$ cat src/rtl/uart_pkg.sv
// uart_pkg: parity modes, shared RX/TX state encoding and the
// parity helper used by the parameterised UART.
package uart_pkg;

  localparam logic [1:0] PAR_NONE = 2'd0;
  localparam logic [1:0] PAR_ODD  = 2'd1;
  localparam logic [1:0] PAR_EVEN = 2'd2;

  typedef enum logic [2:0] {
    IDLE,
    START,
    DATA,
    PAR,
    STOP
  } uart_state_e;

  // Narrow payloads arrive zero-extended, which leaves the XOR intact.
  function automatic logic par_bit(
    input logic [7:0] d,
    input logic [1:0] mode
  );
    logic p;
    case (mode)
      PAR_ODD:  p = ~(^d);
      PAR_EVEN: p = ^d;
      default:  p = 1'b0;
    endcase
    return p;
  endfunction

endpackage

$ cat src/rtl/uart_fifo.sv
// uart_fifo: circular show-ahead FIFO with registered full/empty
// flags that reflect the occupancy after each edge.
module uart_fifo #(
  parameter int WIDTH = 8,
  parameter int DEPTH = 4
) (
  input  logic             clk,
  input  logic             rst_n,
  input  logic             push,
  input  logic             pop,
  input  logic [WIDTH-1:0] w_data,
  output logic [WIDTH-1:0] r_data,
  output logic             full,
  output logic             empty
);

  localparam int AW = $clog2(DEPTH);

  logic [WIDTH-1:0] mem [DEPTH];
  logic [AW-1:0]    wr_ptr;
  logic [AW-1:0]    rd_ptr;
  logic [AW:0]      count;
  logic [AW:0]      count_n;
  logic             do_push;
  logic             do_pop;

  // A push on a full FIFO is dropped even when a pop frees a slot.
  assign do_pop  = pop && !empty;
  assign do_push = push && !full;
  assign r_data  = mem[rd_ptr];

  always_comb begin
    count_n = count;
    if (do_push && !do_pop)
      count_n = count + 1'b1;
    else if (do_pop && !do_push)
      count_n = count - 1'b1;
  end

  always_ff @(posedge clk or negedge rst_n) begin
    if (!rst_n) begin
      for (int i = 0; i < DEPTH; i++)
        mem[i] <= '0;
      wr_ptr <= '0;
      rd_ptr <= '0;
      count  <= '0;
      full   <= 1'b0;
      empty  <= 1'b1;
    end else begin
      if (do_push) begin
        mem[wr_ptr] <= w_data;
        wr_ptr      <= wr_ptr + 1'b1;
      end
      if (do_pop)
        rd_ptr <= rd_ptr + 1'b1;
      count <= count_n;
      full  <= (count_n == (AW+1)'(DEPTH));
      empty <= (count_n == '0);
    end
  end

endmodule

$ cat src/rtl/uart_param.sv
// uart_param: parameterised UART with 16x oversampling receiver,
// transmitter, RX/TX FIFOs and sticky line-error flags.
module uart_param
  import uart_pkg::*;
#(
  parameter int DIVISOR    = 163,
  parameter int DATA_BITS  = 8,
  parameter int PARITY     = 0,
  parameter int STOP_BITS  = 1,
  parameter int FIFO_DEPTH = 4
) (
  input  logic                 clk,
  input  logic                 rst_n,
  input  logic                 Rx,
  output logic                 Tx,
  input  logic                 we,
  input  logic [DATA_BITS-1:0] w_data,
  output logic                 full,
  input  logic                 re,
  output logic [DATA_BITS-1:0] r_data,
  output logic                 rx_empty,
  output logic                 tx_busy,
  output logic                 parity_err,
  output logic                 frame_err,
  output logic                 overrun,
  input  logic                 clr_err
);

  localparam logic [1:0] PMODE = 2'(PARITY);
  localparam bit HAS_PAR = (PMODE != PAR_NONE);
  localparam int DW = (DIVISOR > 1) ? $clog2(DIVISOR) : 1;
  localparam int BIT_CLKS = 16 * DIVISOR;
  localparam int CW = $clog2(BIT_CLKS);
  localparam logic [2:0] LAST_BIT = 3'(DATA_BITS - 1);
  localparam logic LAST_STOP = 1'(STOP_BITS - 1);

  logic          rx_s1;
  logic          rx_s2;
  logic [DW-1:0] div_cnt;
  logic          tick;

  always_ff @(posedge clk or negedge rst_n) begin
    if (!rst_n) begin
      rx_s1 <= 1'b1;
      rx_s2 <= 1'b1;
    end else begin
      rx_s1 <= Rx;
      rx_s2 <= rx_s1;
    end
  end

  assign tick = (div_cnt == DW'(DIVISOR - 1));

  always_ff @(posedge clk or negedge rst_n) begin
    if (!rst_n)
      div_cnt <= '0;
    else
      div_cnt <= tick ? '0 : div_cnt + 1'b1;
  end

  uart_state_e          rx_st;
  logic [3:0]           rx_s;
  logic [2:0]           rx_n;
  logic [DATA_BITS-1:0] rx_sh;
  logic                 mid;
  logic                 rx_push;
  logic                 rx_full;
  logic                 par_set;
  logic                 frm_set;
  logic                 ovr_set;

  assign mid     = tick && (rx_s == 4'd15);
  assign rx_push = (rx_st == STOP) && mid && rx_s2;
  assign frm_set = (rx_st == STOP) && mid && !rx_s2;
  assign ovr_set = rx_push && rx_full;
  assign par_set = (rx_st == PAR) && mid &&
                   (rx_s2 != par_bit(8'(rx_sh), PMODE));

  always_ff @(posedge clk or negedge rst_n) begin
    if (!rst_n) begin
      rx_st <= IDLE;
      rx_s  <= '0;
      rx_n  <= '0;
      rx_sh <= '0;
    end else begin
      unique case (rx_st)
        IDLE: if (!rx_s2) begin
          rx_st <= START;
          rx_s  <= '0;
        end
        // Mid-start re-check rejects short glitches.
        START: if (tick) begin
          if (rx_s == 4'd7) begin
            rx_s  <= '0;
            rx_n  <= '0;
            rx_st <= rx_s2 ? IDLE : DATA;
          end else
            rx_s <= rx_s + 1'b1;
        end
        DATA: if (tick) begin
          rx_s <= rx_s + 1'b1;
          if (rx_s == 4'd15) begin
            rx_sh <= {rx_s2, rx_sh[DATA_BITS-1:1]};
            rx_n  <= rx_n + 1'b1;
            if (rx_n == LAST_BIT)
              rx_st <= HAS_PAR ? PAR : STOP;
          end
        end
        PAR: if (tick) begin
          rx_s <= rx_s + 1'b1;
          if (rx_s == 4'd15)
            rx_st <= STOP;
        end
        STOP: if (tick) begin
          rx_s <= rx_s + 1'b1;
          if (rx_s == 4'd15)
            rx_st <= IDLE;
        end
        default: rx_st <= IDLE;
      endcase
    end
  end

  always_ff @(posedge clk or negedge rst_n) begin
    if (!rst_n) begin
      parity_err <= 1'b0;
      frame_err  <= 1'b0;
      overrun    <= 1'b0;
    end else begin
      parity_err <= par_set | (parity_err & ~clr_err);
      frame_err  <= frm_set | (frame_err & ~clr_err);
      overrun    <= ovr_set | (overrun & ~clr_err);
    end
  end

  uart_fifo #(.WIDTH(DATA_BITS), .DEPTH(FIFO_DEPTH)) u_rx_fifo (
    .clk    (clk),
    .rst_n  (rst_n),
    .push   (rx_push),
    .pop    (re),
    .w_data (rx_sh),
    .r_data (r_data),
    .full   (rx_full),
    .empty  (rx_empty)
  );

  uart_state_e          tx_st;
  logic [CW-1:0]        tx_cnt;
  logic [2:0]           tx_n;
  logic                 tx_stop_n;
  logic [DATA_BITS-1:0] tx_sh;
  logic [DATA_BITS-1:0] tx_head;
  logic                 tx_par;
  logic                 tx_empty;
  logic                 bit_end;
  logic                 tx_load;

  // Loading straight out of the last stop bit avoids an idle gap.
  assign bit_end = (tx_cnt == CW'(BIT_CLKS - 1));
  assign tx_load = !tx_empty &&
                   ((tx_st == IDLE) ||
                    ((tx_st == STOP) && bit_end &&
                     (tx_stop_n == LAST_STOP)));
  assign tx_busy = (tx_st != IDLE) || !tx_empty;

  uart_fifo #(.WIDTH(DATA_BITS), .DEPTH(FIFO_DEPTH)) u_tx_fifo (
    .clk    (clk),
    .rst_n  (rst_n),
    .push   (we),
    .pop    (tx_load),
    .w_data (w_data),
    .r_data (tx_head),
    .full   (full),
    .empty  (tx_empty)
  );

  always_ff @(posedge clk or negedge rst_n) begin
    if (!rst_n) begin
      tx_st     <= IDLE;
      tx_cnt    <= '0;
      tx_n      <= '0;
      tx_stop_n <= 1'b0;
      tx_sh     <= '0;
      tx_par    <= 1'b0;
      Tx        <= 1'b1;
    end else if (tx_load) begin
      tx_st  <= START;
      tx_cnt <= '0;
      tx_sh  <= tx_head;
      tx_par <= par_bit(8'(tx_head), PMODE);
      Tx     <= 1'b0;
    end else if (tx_st != IDLE) begin
      tx_cnt <= bit_end ? '0 : tx_cnt + 1'b1;
      if (bit_end) begin
        unique case (tx_st)
          START: begin
            tx_st <= DATA;
            tx_n  <= '0;
            Tx    <= tx_sh[0];
            tx_sh <= tx_sh >> 1;
          end
          DATA: if (tx_n == LAST_BIT) begin
            tx_st     <= HAS_PAR ? PAR : STOP;
            Tx        <= HAS_PAR ? tx_par : 1'b1;
            tx_stop_n <= 1'b0;
          end else begin
            tx_n  <= tx_n + 1'b1;
            Tx    <= tx_sh[0];
            tx_sh <= tx_sh >> 1;
          end
          PAR: begin
            tx_st     <= STOP;
            Tx        <= 1'b1;
            tx_stop_n <= 1'b0;
          end
          STOP: if (tx_stop_n == LAST_STOP)
            tx_st <= IDLE;
          else
            tx_stop_n <= tx_stop_n + 1'b1;
          default: tx_st <= IDLE;
        endcase
      end
    end
  end

endmodule
$ cat config.mk
export PLATFORM = asap7
export DESIGN_NAME = uart_param
export DESIGN_NICKNAME = d
export VERILOG_FILES = /design/src/rtl/uart_pkg.sv /design/src/rtl/uart_fifo.sv /design/src/rtl/uart_param.sv
export SDC_FILE = /design/constraint.sdc
export NUM_CORES = 1
export LEC_CHECK = 0
export CORE_MARGIN = 3
export CORE_UTILIZATION = 45
export CORNER = WC
export CTS_CLUSTER_SIZE = 28
export DETAILED_ROUTE_END_ITERATION = 8
export DONT_BUFFER_PORTS = 1
export SLEW_MARGIN = 40
export SYNTH_ARGS = -nofsm -noshare
export SYNTH_HDL_FRONTEND = slang
export SYNTH_SLANG_ARGS = --single-unit
$ cat constraint.sdc
# times in ps, capacitances in fF
create_clock -name clk -period 1400 [get_ports clk]
set_input_delay 70 -clock clk [delete_from_list [all_inputs] [get_ports clk]]
set_output_delay 70 -clock clk [all_outputs]
set_load 0.5 [all_outputs]
==> results.md, run 1 <==
Status:
- The flow ran to the end, and the final reports show no timing, DRC or antenna violations.

Pwr:
- Registers are responsible for 38.8% of the overall power.
- For this design the static power due to leakage is between 1000 and 1500 nW.
- The power spent charging and discharging nets is just over 80 uW.
- The proportion of power drawn by the clock network is between 30% and 40%.
- The internal power summed over all cells is around 180 uW.
- The total power per unit cell area is ~2200 mW/mm2.
- The switching part of the total power is 31.0%.
- The worst-case vdd ir drop is 808 uV.
- Per report_power, the combinational group accounts for between 20% and 30% of the total.

Clock tree:
- The H-tree depth is 4.
- In this run the deepest clock path goes through 2 buffers.
- At the later pin of the worst-skew pair, clock insertion delay measures 124 ps.
- The total number of clock tree sinks is 140.
- The clock root buffer master is BUFx4_ASAP7_75t_R.
- The CTS buffer count is 17.
- TritonCTS built the clock tree.
- The post-CTS clock slew at the launch and capture registers of the worst setup and hold paths is ~23 ps.

Yosys:
- In this run the cell area of the synthesized design comes to 107 um2.
- Counting flops with an async set or reset pin after synthesis yields a share of 100%.
- The synthesized design contains 140 register bits.
- The gate count of the mapped netlist is around 730.
- The warning count from the yosys run is 1.
- For this run, the leading register cell type out of synthesis is DFFASRHQNx1_ASAP7_75t_R.
- For this run, the register share of the synthesized area comes to 49.6%.
- The mean instance size in the synthesized netlist is between 0.1 and 0.15 um2.
- After synthesis, the netlist uses 33 different library cells.

Setup path:
- The element type at the critical path start is a flip-flop.
- The category of the critical setup timing path is flip-flop to flip-flop.
- The highest cell delay on the worst timing path is approximately 110 ps.
- The endpoint arrival time on the critical path is around 660 ps.
- The number of buffers and inverters on the critical path is 2.
- Walking the worst path, the cells encountered are OR4x1 -> OR4x1 -> OA21x2 -> BUFx6f -> BUFx6f -> XNOR2x2 -> AND4x1 -> OR3x1.
- The worst setup path is captured at a flip-flop.
- The cell family contributing the most delay on the critical path is simple AND/OR/NAND/NOR gates.
- The slowest stage of the critical path belongs to the cell DFFASRHQNx1_ASAP7_75t_R.
- At the worst endpoint, the required time is 1490 ps.
- Along the worst path, the maximum fanout reaches 10.

STA:
- The final critical path takes up between 40% and 50% of the cycle.
- The worst relative slew slack is between 40% and 50%.
- The setup TNS is 0 ps.
- The shortest period the worst path allows is ~570 ps.
- The number of setup violations in the final report is 0.
- The number of endpoints with negative hold slack in the final report is 0.
- The slew of the pin with the lowest slew margin is around 170 ps.
- Derived from the worst setup path, the maximum achievable clock frequency is between 1500 and 2000 MHz.
- The count of final max-slew check failures is 0.
- The maximum clock skew at final layout is between 8 and 9 ps.
- Setup repair after global routing left no endpoint under its margin.

Floorplan:
- For this configuration, the core starts out at a cell density of around 46%.
- Measured along the x axis, the die boundary spans around 21 um.
- The die covers 459 um2.
- The placeable core region is 232 um2.
- The total I/O pin count is 29.
- The die is 21.4 um tall.
- The floorplan has 56 rows.

Finish:
- At the end of the flow the core is filled with cells to 53.0%.
- The count of inserted antenna diode cells is 0.
- The post-route netlist has 28.0% of its cells at a drive strength greater than 1.
- The net count of the finished layout is a little over 900.
- The area taken by flip-flops and latches is 53.1 um2.
- The area taken by multi-input logic gates is ~47 um2.
- After filler insertion, the fill cell instance count of the layout stands at between 1000 and 1500.
- The relative area change from synthesis to final layout is 15.1%.
- Once layout is complete, the cells apart from fillers number 1017.

GRT:
- The global-route total usage across every layer is 5.15%.
- The total overflow left after global routing is 0.
- The via count of the first global-routing pass was between 6000 and 7000.
- The first global-routing pass estimated 3170 um of wire.
- The maximum number of pins on one net before global-route repair is about 140.

Routing:
- The first-pass iteration count of the detailed router is 4.
- The total wire length after detailed routing is between 1500 and 2000 um.
- After detailed routing, the number of vias per cell comes to 6.84.
- After detailed routing, the number of remaining DRC violations is 0.
- The final route contains approximately 7000 vias.
- The detailed router finished its first iteration with between 200 and 250 violations.
- After detailed routing, the average wire length per cell comes to around 1.9 um.
- The detail route stage leaves a number of antenna-violating nets equal to 0.

Hold path:
- The path class of the tightest hold or removal check is input pin to flip-flop.

Job:
- The tool flagged a number of max-cap violations equal to 0.

Placement:
- The cell count after placement is 945.
- The number of port buffers is 0.
- The congestion estimate from routability-driven global placement came to between 0.5 and 0.6.
- The detailed placer's ending HPWL is 1340 um.
-- sequential cells by signal, indices dropped and copies added, names as in the netlist, 2 cells and up --
name              count
div_cnt               8
rx_n                  3
rx_s                  4
rx_sh                 8
rx_st                 3
tx_cnt               12
tx_n                  3
tx_sh                 8
tx_st                 3
u_rx_fifo.count       3
u_rx_fifo.mem        32
u_rx_fifo.rd_ptr      2
u_rx_fifo.wr_ptr      2
u_tx_fifo.count       3
u_tx_fifo.mem        32
u_tx_fifo.rd_ptr      2
u_tx_fifo.wr_ptr      2
-- metrics by stage --
stage	setup slack (ps)	instance area, um2	power [mW]	hold WS (ps)
2_1_floorplan	900	113	0.164	27.2
3_3_place_gp	866	113	0.170	48.0
3_5_place_dp	861	114	0.173	47.9
4_1_cts	830	122	0.269	1.06
5_1_grt	808	123	0.278	2.23
6_report	831	123	0.268	9.21
-- area by class of cell --
type	instances	area share, %
Tie cell	140	4.98
Clock inverter	8	0.545
Inverter	66	2.35
Timing Repair Buffer	53	4.12
Tap cell	112	2.65
Clock buffer	24	3.62
Multi-Input combinational cell	474	38.6
Sequential cell	140	43.1
-- timing repair --
action / in CTS / in global routing
hold buffers: 33 / 3
setup buffers: 0 / 0
hold endpoints to repair: 177 / 43
-- layer usage --
metal | global-route usage, % | vias up | wire, um
M3 | 10.2 | 298 | 958
M1 | - | 2615 | -
M4 | 1.56 | 39 | 130
M2 | 12.0 | 4002 | 790
M5 | 1.21 | 0 | 35
M6 | 0 | 0 | 0
M7 | 0 | - | 0
-- final timing paths --
path	from	end	slack (ps)	depth (start not counted)
max reg2reg	tx_cnt[0]	u_tx_fifo.empty	831	8
min in group asynchronous	rst_n	u_rx_fifo.mem[26]	16	4
min reg2reg	rx_s1	rx_s2	61	1
min	clr_err	parity_err	9	4
max in group asynchronous	rst_n	u_tx_fifo.empty	1240	5
max	tx_cnt[0]	u_tx_fifo.empty	831	8
-- power groups by stage --
stage	clock network [mW]	registers [mW]	logic, mW
2_1_floorplan	0	0.103	0.0616
3_3_place_gp	0	0.105	0.0644
3_5_place_dp	0	0.105	0.0674
4_1_cts	0.0907	0.104	0.0740
5_1_grt	0.0940	0.105	0.0790
6_report	0.0892	0.104	0.0749
-- logic make-up after synthesis --
group / Yosys count / synth area share (%)
XOR/XNOR: 25 / 3.75
flip-flops: 140 / 49.6
buffers and inverters: 112 / 5.92
AND/OR/NAND/NOR: 259 / 21.8
other: 1 / 0.0409
AO/OA/AOI/OAI: 190 / 18.9
-- synthesized netlist by cell type, types with 21 or more instances --
master | count | share of area, %
NAND2x1_ASAP7_75t_R | 27 | 2.2
DFFASRHQNx1_ASAP7_75t_R | 140 | 50
NOR2x1_ASAP7_75t_R | 41 | 3.4
OR2x2_ASAP7_75t_R | 26 | 2.1
AO21x1_ASAP7_75t_R | 76 | 6.2
INVx1_ASAP7_75t_R | 66 | 2.7
OAI21x1_ASAP7_75t_R | 21 | 2.3
BUFx2_ASAP7_75t_R | 44 | 3.0
XNOR2x2_ASAP7_75t_R | 23 | 3.5
AOI21x1_ASAP7_75t_R | 48 | 5.2
AND3x1_ASAP7_75t_R | 33 | 2.7
AND2x2_ASAP7_75t_R | 83 | 6.8
-- cells in the final DEF, fill, tap and decap left out, types with 2 or more instances in the layout --
master	Yosys	routed
AND2x2_ASAP7_75t_R	83	83
AND3x1_ASAP7_75t_R	33	33
AND4x1_ASAP7_75t_R	17	17
AO21x1_ASAP7_75t_R	76	76
AO22x1_ASAP7_75t_R	2	2
AO32x1_ASAP7_75t_R	9	9
AOI21x1_ASAP7_75t_R	48	48
BUFx10_ASAP7_75t_R	0	18
BUFx2_ASAP7_75t_R	44	38
BUFx24_ASAP7_75t_R	0	2
BUFx3_ASAP7_75t_R	1	12
BUFx6f_ASAP7_75t_R	1	2
BUFx8_ASAP7_75t_R	0	3
DFFASRHQNx1_ASAP7_75t_R	140	140
INVx1_ASAP7_75t_R	66	66
INVx3_ASAP7_75t_R	0	4
INVx4_ASAP7_75t_R	0	2
INVx5_ASAP7_75t_R	0	2
NAND2x1_ASAP7_75t_R	27	27
NOR2x1_ASAP7_75t_R	41	41
OA211x2_ASAP7_75t_R	18	18
OA21x2_ASAP7_75t_R	11	11
OAI21x1_ASAP7_75t_R	21	21
OR2x2_ASAP7_75t_R	26	26
OR3x1_ASAP7_75t_R	18	18
OR4x1_ASAP7_75t_R	8	8
OR5x1_ASAP7_75t_R	2	2
TIEHIx1_ASAP7_75t_R	1	140
XNOR2x2_ASAP7_75t_R	23	23
XOR2x2_ASAP7_75t_R	2	2
-- worst register-to-register path: stages, from the launching register on --
cell	delay, ps
DFFASRHQNx1_ASAP7_75t_R	115
OR4x1_ASAP7_75t_R	77
OR4x1_ASAP7_75t_R	77
OA21x2_ASAP7_75t_R	64
BUFx6f_ASAP7_75t_R	43
BUFx6f_ASAP7_75t_R	37
XNOR2x2_ASAP7_75t_R	52
AND4x1_ASAP7_75t_R	47
OR3x1_ASAP7_75t_R	25
(Power assumes the default switching activity.)
==> inputs of run 2 (changes only) <==
ABC_AREA = 1   (was default)
clock period = 575 ps   (was 1400 ps; I/O delays follow)
==> results.md, run 2 <==
GRT:
- The overall overflow remaining after global route is 0 (unchanged).
- The global-route total usage across every layer is 5.18% (+0.032 points).
- The maximum number of pins on one net before global-route repair is 93 (-34%).
- The via count of the first global-routing pass is 6679 (+4.5%).
- The global-route wire length before repair is 3230 um (+1.9%).

Yosys:
- The share of flip-flops with an asynchronous set or reset after synthesis is 100% (unchanged).
- Ranked by total cell area, the synthesized netlist is headed by DFFASRHQNx1_ASAP7_75t_R, AO21x1_ASAP7_75t_R, NOR2x1_ASAP7_75t_R, NAND2x1_ASAP7_75t_R, INVx1_ASAP7_75t_R.
- The register bit count reported by yosys is 140 (unchanged).
- The gate count of the mapped netlist is 751 (+3.3%).
- The sequential element share of the synthesized area came to 48.9% (-0.72 points).
- The post-synthesis cell type count is 37 (+12%).
- The warning count from the yosys run was 1 (unchanged).
- The post-synthesis cell type with the largest combined area is DFFASRHQNx1_ASAP7_75t_R.
- The area fraction of the dominant cell type after synthesis is 48.9% (-0.72 points).
- For this run, the leading register cell type out of synthesis is DFFASRHQNx1_ASAP7_75t_R.
- The post-synthesis instance area is 108 um2 (+1.5%).
- By count the netlist is led by AO21x1_ASAP7_75t_R, DFFASRHQNx1_ASAP7_75t_R, NOR2x1_ASAP7_75t_R, INVx1_ASAP7_75t_R, NAND2x1_ASAP7_75t_R.
- The mean instance size in the synthesized netlist is 0.144 um2 (-1.8%).

Clock tree:
- The total number of clock tree sinks is 140 (unchanged).
- The post-CTS clock slew at the launch and capture registers of the worst setup and hold paths is 24 ps (about the same).
- The clock root buffer master is BUFx4_ASAP7_75t_R.
- The H-tree depth is 4 (unchanged).
- The clock network latency to the later pin of the worst-skew pair was 125 ps (about the same).
- The post-CTS setup buffer count is 0 (unchanged).
- The maximum root-to-sink buffer count is 2 (unchanged).
- The cts-stage hold buffer count is 72 (+120%).
- The CTS buffer count was 17 (unchanged).
- The TritonCTS clock tree is done.

Placement:
- The number of port buffers is 0 (unchanged).
- The detailed placer's ending HPWL is 1310 um (-2.1%).
- The final weighted congestion in routability-driven placement is 0.540 (-1.2%).

Setup path:
- The endpoint required time on the critical path is 546 ps (-943 ps).
- The category of the critical setup timing path is flip-flop to output port.
- STA classifies the critical path endpoint as an output port.
- The endpoint arrival time on the critical path was 508 ps (-151 ps).
- STA classifies the critical path startpoint as a flip-flop.
- The maximum fanout along the worst path is 18 (+8).

STA:
- The count of final max-slew check failures is 0 (unchanged).
- The number of setup violations in the final report is 0 (unchanged).
- The slew of the pin with the lowest slew margin is 179 ps (+7.67 ps).
- Derived from the worst setup path, the maximum achievable clock frequency is 1860 MHz.
- The number of endpoints with negative hold slack in the final report is 0 (unchanged).
- The worst relative slew slack is 44.0% (-2.4 points).
- Setup repair after global routing left no endpoint under its margin.
- The maximum clock skew at final layout came to 10.2 ps (+1.35 ps).
- The clock period could shrink to between 500 and 600 ps.
- The share of the clock period used by the worst path after layout is approximately 93%.
- The setup TNS is 0 ps (unchanged).
- The smallest hold slack is 10.6 ps (+1.34 ps).

Job:
- The number of maximum-capacitance violations is 0 (unchanged).

Finish:
- The library cells used most frequently in the layout, excluding fill and tap cells, are DFFASRHQNx1_ASAP7_75t_R, TIEHIx1_ASAP7_75t_R, AO21x1_ASAP7_75t_R.
- The count of inserted antenna diode cells is 0 (unchanged).
- From synthesis to final layout, the design area changed by 17.3%.
- The count of fill cells added during filler insertion is 1217 (+4.2%).
- The proportion of layout cells with a drive suffix above 1 came to 21.2% (-6.7 points).
- The total number of nets in the final design came to 982 (+8.4%).
- The largest registers in the layout are u_rx_fifo.mem (32), u_tx_fifo.mem (32), tx_cnt (12).

Pwr:
- The leakage power of the design is 1290 nW (-3.8%).
- The worst-case vdd ir drop is 1840 uV (+130%).
- The total power of the final layout was 683 uW (+150%).
- The total power per unit cell area came to 5370 mW/mm2 (+150%).

Routing:
- The per-cell via count in the routed design is 6.38 (-6.7%).
- The total length of routed M4 wires is 140 um (+7.7%).
- The number of DRC violations after detailed-routing iteration 0 was 190 (-11%).
- The first-pass iteration count of the detailed router is 4 (unchanged).
- The routed length per placed instance is 1.76 um (-6.4%).
- The via count is 6963 (+0.13%).
- The final antenna-violating net count came to 0 (unchanged).
- The total wire length after detailed routing is 1920 um (+0.47%).
- The M3 wire length is 961 um (+0.31%).
- Routed signal wires occupy layers up through M5.
- The length of routed wiring on M2 is 779 um (-1.4%).
- The count of unresolved DRC violations after routing came to 0 (unchanged).

Floorplan:
- The total I/O pin count was 29 (unchanged).
- The initial core utilization came to 46.3% (+0.19 points).
- The placeable core region is 234 um2 (+1.1%).
- The height of the chip is 21.5 um (+0.53%).
- The site row count is 56 (unchanged).
- The die footprint came to 463 um2 (+1.1%).
- The overall die width is 21.5 um (+0.53%).

Hold path:
- The worst hold path belongs to the class input pin to flip-flop.

Status:
- The run finished with clean final reports.
run 2: cell count changes after synthesis, sizes merged, moves of 11 or more:
cell,delta
NOR2,+74
AND2,-72
AO21,+69
NAND2,+40
AOI21,-27
INV,+24
OR2,-24
XNOR2,-23
AND4,-17
OA211,-16
OA21,+13
OR3,-11
run 2: stage by stage:
step / instances / cell area (um2) / util (%) / setup WS (ps)
floorplan: 890 / 115 / - / 109
global placement: 975 / 115 / 49.0 / 65.3
detailed placement: 984 / 116 / 49.3 / 56.0
CTS: 1087 / 126 / 53.9 / 46.3
global route: 1092 / 127 / 54.3 / 6.25
finish: 1092 / 127 / 54.3 / 38.0
run 2: final timing paths:
| path | from | slack [ps] | end | depth (start not counted) |
|---|---|---|---|---|
| hold reg to reg | rx_s1 | 68 | rx_s2 | 1 |
| max in group asynchronous | rst_n | 407 | u_rx_fifo.mem[14] | 8 |
| setup reg to reg | tx_cnt[9] | 52 | tx_cnt[5] | 10 |
| hold / removal | Rx | 11 | rx_s1 | 5 |
| min in group asynchronous | rst_n | 15 | rx_s1 | 6 |
| setup / recovery | u_rx_fifo.rd_ptr[1] | 38 | r_data[0] | 7 |
run 2: metal layers:
metal | GRT usage (%) | vias up
M7 | 0 | -
M6 | 0 | 0
M5 | 1.37 | 0
M4 | 1.38 | 43
M3 | 10.3 | 276
M2 | 12.1 | 3920
M1 | - | 2724
run 2: power by group:
part	switching [mW]	internal, mW
Clock	0.0934	0.120
Combinational	0.109	0.111
Sequential	0.0303	0.218
Total	0.233	0.449
run 2: cell type report:
class / instances / area (um2) / share of cell area (%)
Tap cell: 112 / 3.27 / 2.57
Inverter: 90 / 4.13 / 3.24
Tie cell: 140 / 6.12 / 4.81
Multi-Input combinational cell: 483 / 47.5 / 37.3
Timing Repair Buffer: 96 / 7.99 / 6.28
Sequential cell: 140 / 53.1 / 41.7
Clock inverter: 11 / 1.22 / 0.963
Clock buffer: 20 / 3.95 / 3.11
run 2: critical path, stage by stage (launching register included):
cell and delay [ps]:
DFFASRHQNx1_ASAP7_75t_R 80, BUFx2_ASAP7_75t_R 71, INVx1_ASAP7_75t_R 53, BUFx3_ASAP7_75t_R 49, BUFx3_ASAP7_75t_R 38, AO21x1_ASAP7_75t_R 35
AO21x1_ASAP7_75t_R 37, NAND2x1_ASAP7_75t_R 19
run 2: cells by family (layout without fill, tap and decap cells):
logic type,count (synthesis),in the layout,synth area share [%]
buf+inv,127,217,7.28
other cells,1,140,0.0403
xor+xnor,12,12,1.77
simple gates,252,252,22.4
flops,140,140,48.9
compound gates,219,219,19.5
==> inputs of run 3 (changes only) <==
CORE_UTILIZATION = 61   (was 45)
PLACE_DENSITY = 0.79   (was default)
==> results.md, run 3 (synthesis results as in run 2) <==
Hold path:
- In this run the most critical hold path is launched from re.
- The number of cells on the worst hold path is 4 (-1).
- The worst hold path terminates at u_rx_fifo.rd_ptr[1].
- The path class of the lowest-slack min-delay path is input pin to flip-flop.

Job:
- The number of maximum-capacitance violations is 0 (unchanged).

Floorplan:
- The die footprint is 374 um2 (-19%).
- The placeable core region came to 172 um2 (-27%).
- The initial core utilization is 63.0% (+17 points).
- The height of the chip came to 19.3 um (-10%).
- The total I/O pin count is 29 (unchanged).
- The site row count came to 48 (-14%).
- The overall die width is 19.3 um (-10%).

Routing:
- The first-pass iteration count of the detailed router is 4 (unchanged).
- The total wire length after detailed routing came to 1910 um (-0.52%).
- The number of DRC violations after detailed-routing iteration 0 is 181 (-4.7%).
- The count of unresolved DRC violations after routing is 0 (unchanged).
- The final antenna-violating net count came to 0 (unchanged).
- The via count came to 7134 (+2.5%).
- The per-cell via count in the routed design is 6.65 (+4.3%).
- The routed length per placed instance came to 1.78 um (+1.2%).

STA:
- The setup TNS is 0 ps (unchanged).
- Setup repair after global routing left no endpoint under its margin.
- The shortest period the worst path allows came to 525 ps (-11.7 ps).
- The count of final max-slew check failures is 0 (unchanged).
- The worst setup slack after layout was 49.8 ps (+11.7 ps).
- The maximum clock rate is 1900 MHz (+2.2%).
- The number of setup violations in the final report came to 0 (unchanged).
- The worst relative slew slack is 45.3% (+1.3 points).
- The slew of the pin with the lowest slew margin is 175 ps (-4.15 ps).
- The maximum clock skew at final layout is 8.84 ps (-1.36 ps).
- The number of endpoints with negative hold slack in the final report is 0 (unchanged).
- The share of the clock period used by the worst path after layout is 91.3% (-2.0 points).

Pwr:
- The worst-case vdd ir drop came to 2180 uV (+18%).
- The leakage power of the design was 1290 nW (+0.43%).
- The total power per unit cell area was 5420 mW/mm2 (+0.91%).

Clock tree:
- The post-CTS clock slew at the launch and capture registers of the worst setup and hold paths came to 23 ps (about the same).
- The clock network latency to the later pin of the worst-skew pair was 125 ps (about the same).
- The CTS buffer count was 17 (unchanged).
- TritonCTS built the clock tree.
- The H-tree depth is 4 (unchanged).
- The maximum root-to-sink buffer count came to 2 (unchanged).
- The tree is rooted in a BUFx4_ASAP7_75t_R.
- The total number of clock tree sinks is 140 (unchanged).

Setup path:
- The endpoint required time on the critical path was 685 ps (+139 ps).
- The element type at the critical path start is a flip-flop.
- The register-to-register setup slack is 50 ps (-2 ps).
- The critical path in this run is classified as flip-flop to flip-flop.
- The number of cells traversed by the worst register-to-register path is 8 (-2).
- The maximum fanout along the worst path came to 16 (-2).
- The endpoint arrival time on the critical path was 636 ps (+128 ps).
- The category of the worst setup path capture point is a flip-flop.
- The startpoint identified for the worst register-to-register timing path is rx_st[2].
- In this run the critical register-to-register path is captured at u_rx_fifo.mem[31].

Placement:
- The number of port buffers is 0 (unchanged).
- The cell count after placement is 968 (-1.6%).
- The detailed placer's ending HPWL is 1270 um (-3.4%).
- The worst setup slack before clock tree synthesis was 67.0 ps (+11.0 ps).
- The final weighted congestion in routability-driven placement is 0.560 (+3.8%).

Finish:
- The count of placed standard cells in the final layout, fillers left out is 1073 (-1.7%).
- The count of fill cells added during filler insertion came to 788 (-35%).
- The relative area change from synthesis to final layout is 16.7%.
- The total number of nets in the final design is 978 (-0.41%).
- The top cell types in the final layout, fill and taps aside, are DFFASRHQNx1_ASAP7_75t_R, TIEHIx1_ASAP7_75t_R, AO21x1_ASAP7_75t_R.
- The area taken by flip-flops and latches is 53.1 um2 (unchanged).
- The proportion of layout cells with a drive suffix above 1 is 21.0% (-0.24 points).
- The area taken by multi-input logic gates was 47.5 um2 (unchanged).
- The largest registers in the layout are u_rx_fifo.mem (32), u_tx_fifo.mem (32), tx_cnt (12).
- The count of inserted antenna diode cells is 0 (unchanged).

GRT:
- The global-route wire length before repair is 3200 um (-0.96%).
- The overall overflow remaining after global route is 0 (unchanged).
- The via count of the first global-routing pass was 6764 (+1.3%).
- The maximum number of pins on one net before global-route repair came to 136 (+46%).
- The global-route total usage across every layer came to 6.37% (+1.2 points).

Status:
- The run finished with clean final reports.
[run 3: layout make-up]
cell class	instances	area share [%]
Tap cell	96	2.21
Sequential cell	140	41.9
Multi-Input combinational cell	483	37.5
Timing Repair Buffer	92	6.28
Inverter	90	3.26
Clock buffer	21	3.20
Clock inverter	11	0.795
Tie cell	140	4.84
[run 3: worst max-delay path, stage by stage (launching register included)]
cell and delay (ps):
DFFASRHQNx1_ASAP7_75t_R 119, INVx2_ASAP7_75t_R 32, AND3x1_ASAP7_75t_R 89, NAND3x2_ASAP7_75t_R 36, NOR3x2_ASAP7_75t_R 41, AND3x1_ASAP7_75t_R 49
BUFx2_ASAP7_75t_R 69, NOR2x1_ASAP7_75t_R 33, AO21x1_ASAP7_75t_R 38
[run 3: what timing repair did]
| item | in CTS | in global routing |
|---|---|---|
| setup buffers | 0 | 0 |
| hold buffers | 69 | 2 |
| endpoints found under the hold margin | 183 | 3 |
[run 3: worst max path at each step]
stage | slack, ps | endpoint | from | depth (start not counted)
2_1_floorplan | 109 | u_rx_fifo.mem[12] | div_cnt[0] | 11
3_3_place_gp | 80 | u_rx_fifo.mem[30] | rx_st[2] | 7
3_5_place_dp | 67 | u_rx_fifo.mem[27] | rx_st[2] | 7
4_1_cts | 60 | u_rx_fifo.mem[31] | rx_st[2] | 8
5_1_grt | 38 | u_rx_fifo.mem[28] | rx_st[2] | 8
6_report | 50 | u_rx_fifo.mem[31] | rx_st[2] | 8
[run 3: layer usage]
metal | track usage, % | wire [um] | vias up
M7 | 0 | 0 | -
M6 | 0 | 0 | 0
M5 | 1.50 | 35 | 0
M4 | 1.79 | 183 | 38
M3 | 13.4 | 1010 | 423
M2 | 14.1 | 686 | 3956
M1 | - | - | 2717
[run 3: report_power, final]
part           internal (mW)  switching (mW)  total, mW
clock                  0.122          0.0927      0.215
sequential             0.218          0.0313      0.250
combinational          0.110           0.111      0.221
total                  0.450           0.235      0.686
[run 3: per-stage QoR]
stage	cell area (um2)	total power [mW]	hold slack (ps)	utilization, %
after floorplan	115	0.419	-14.1	-
after global routing	127	0.711	7.00	73.5
after CTS	126	0.682	2.27	72.9
after global placement	114	0.431	6.39	66.4
final	127	0.686	12.1	73.5
after detailed placement	115	0.442	6.39	66.9
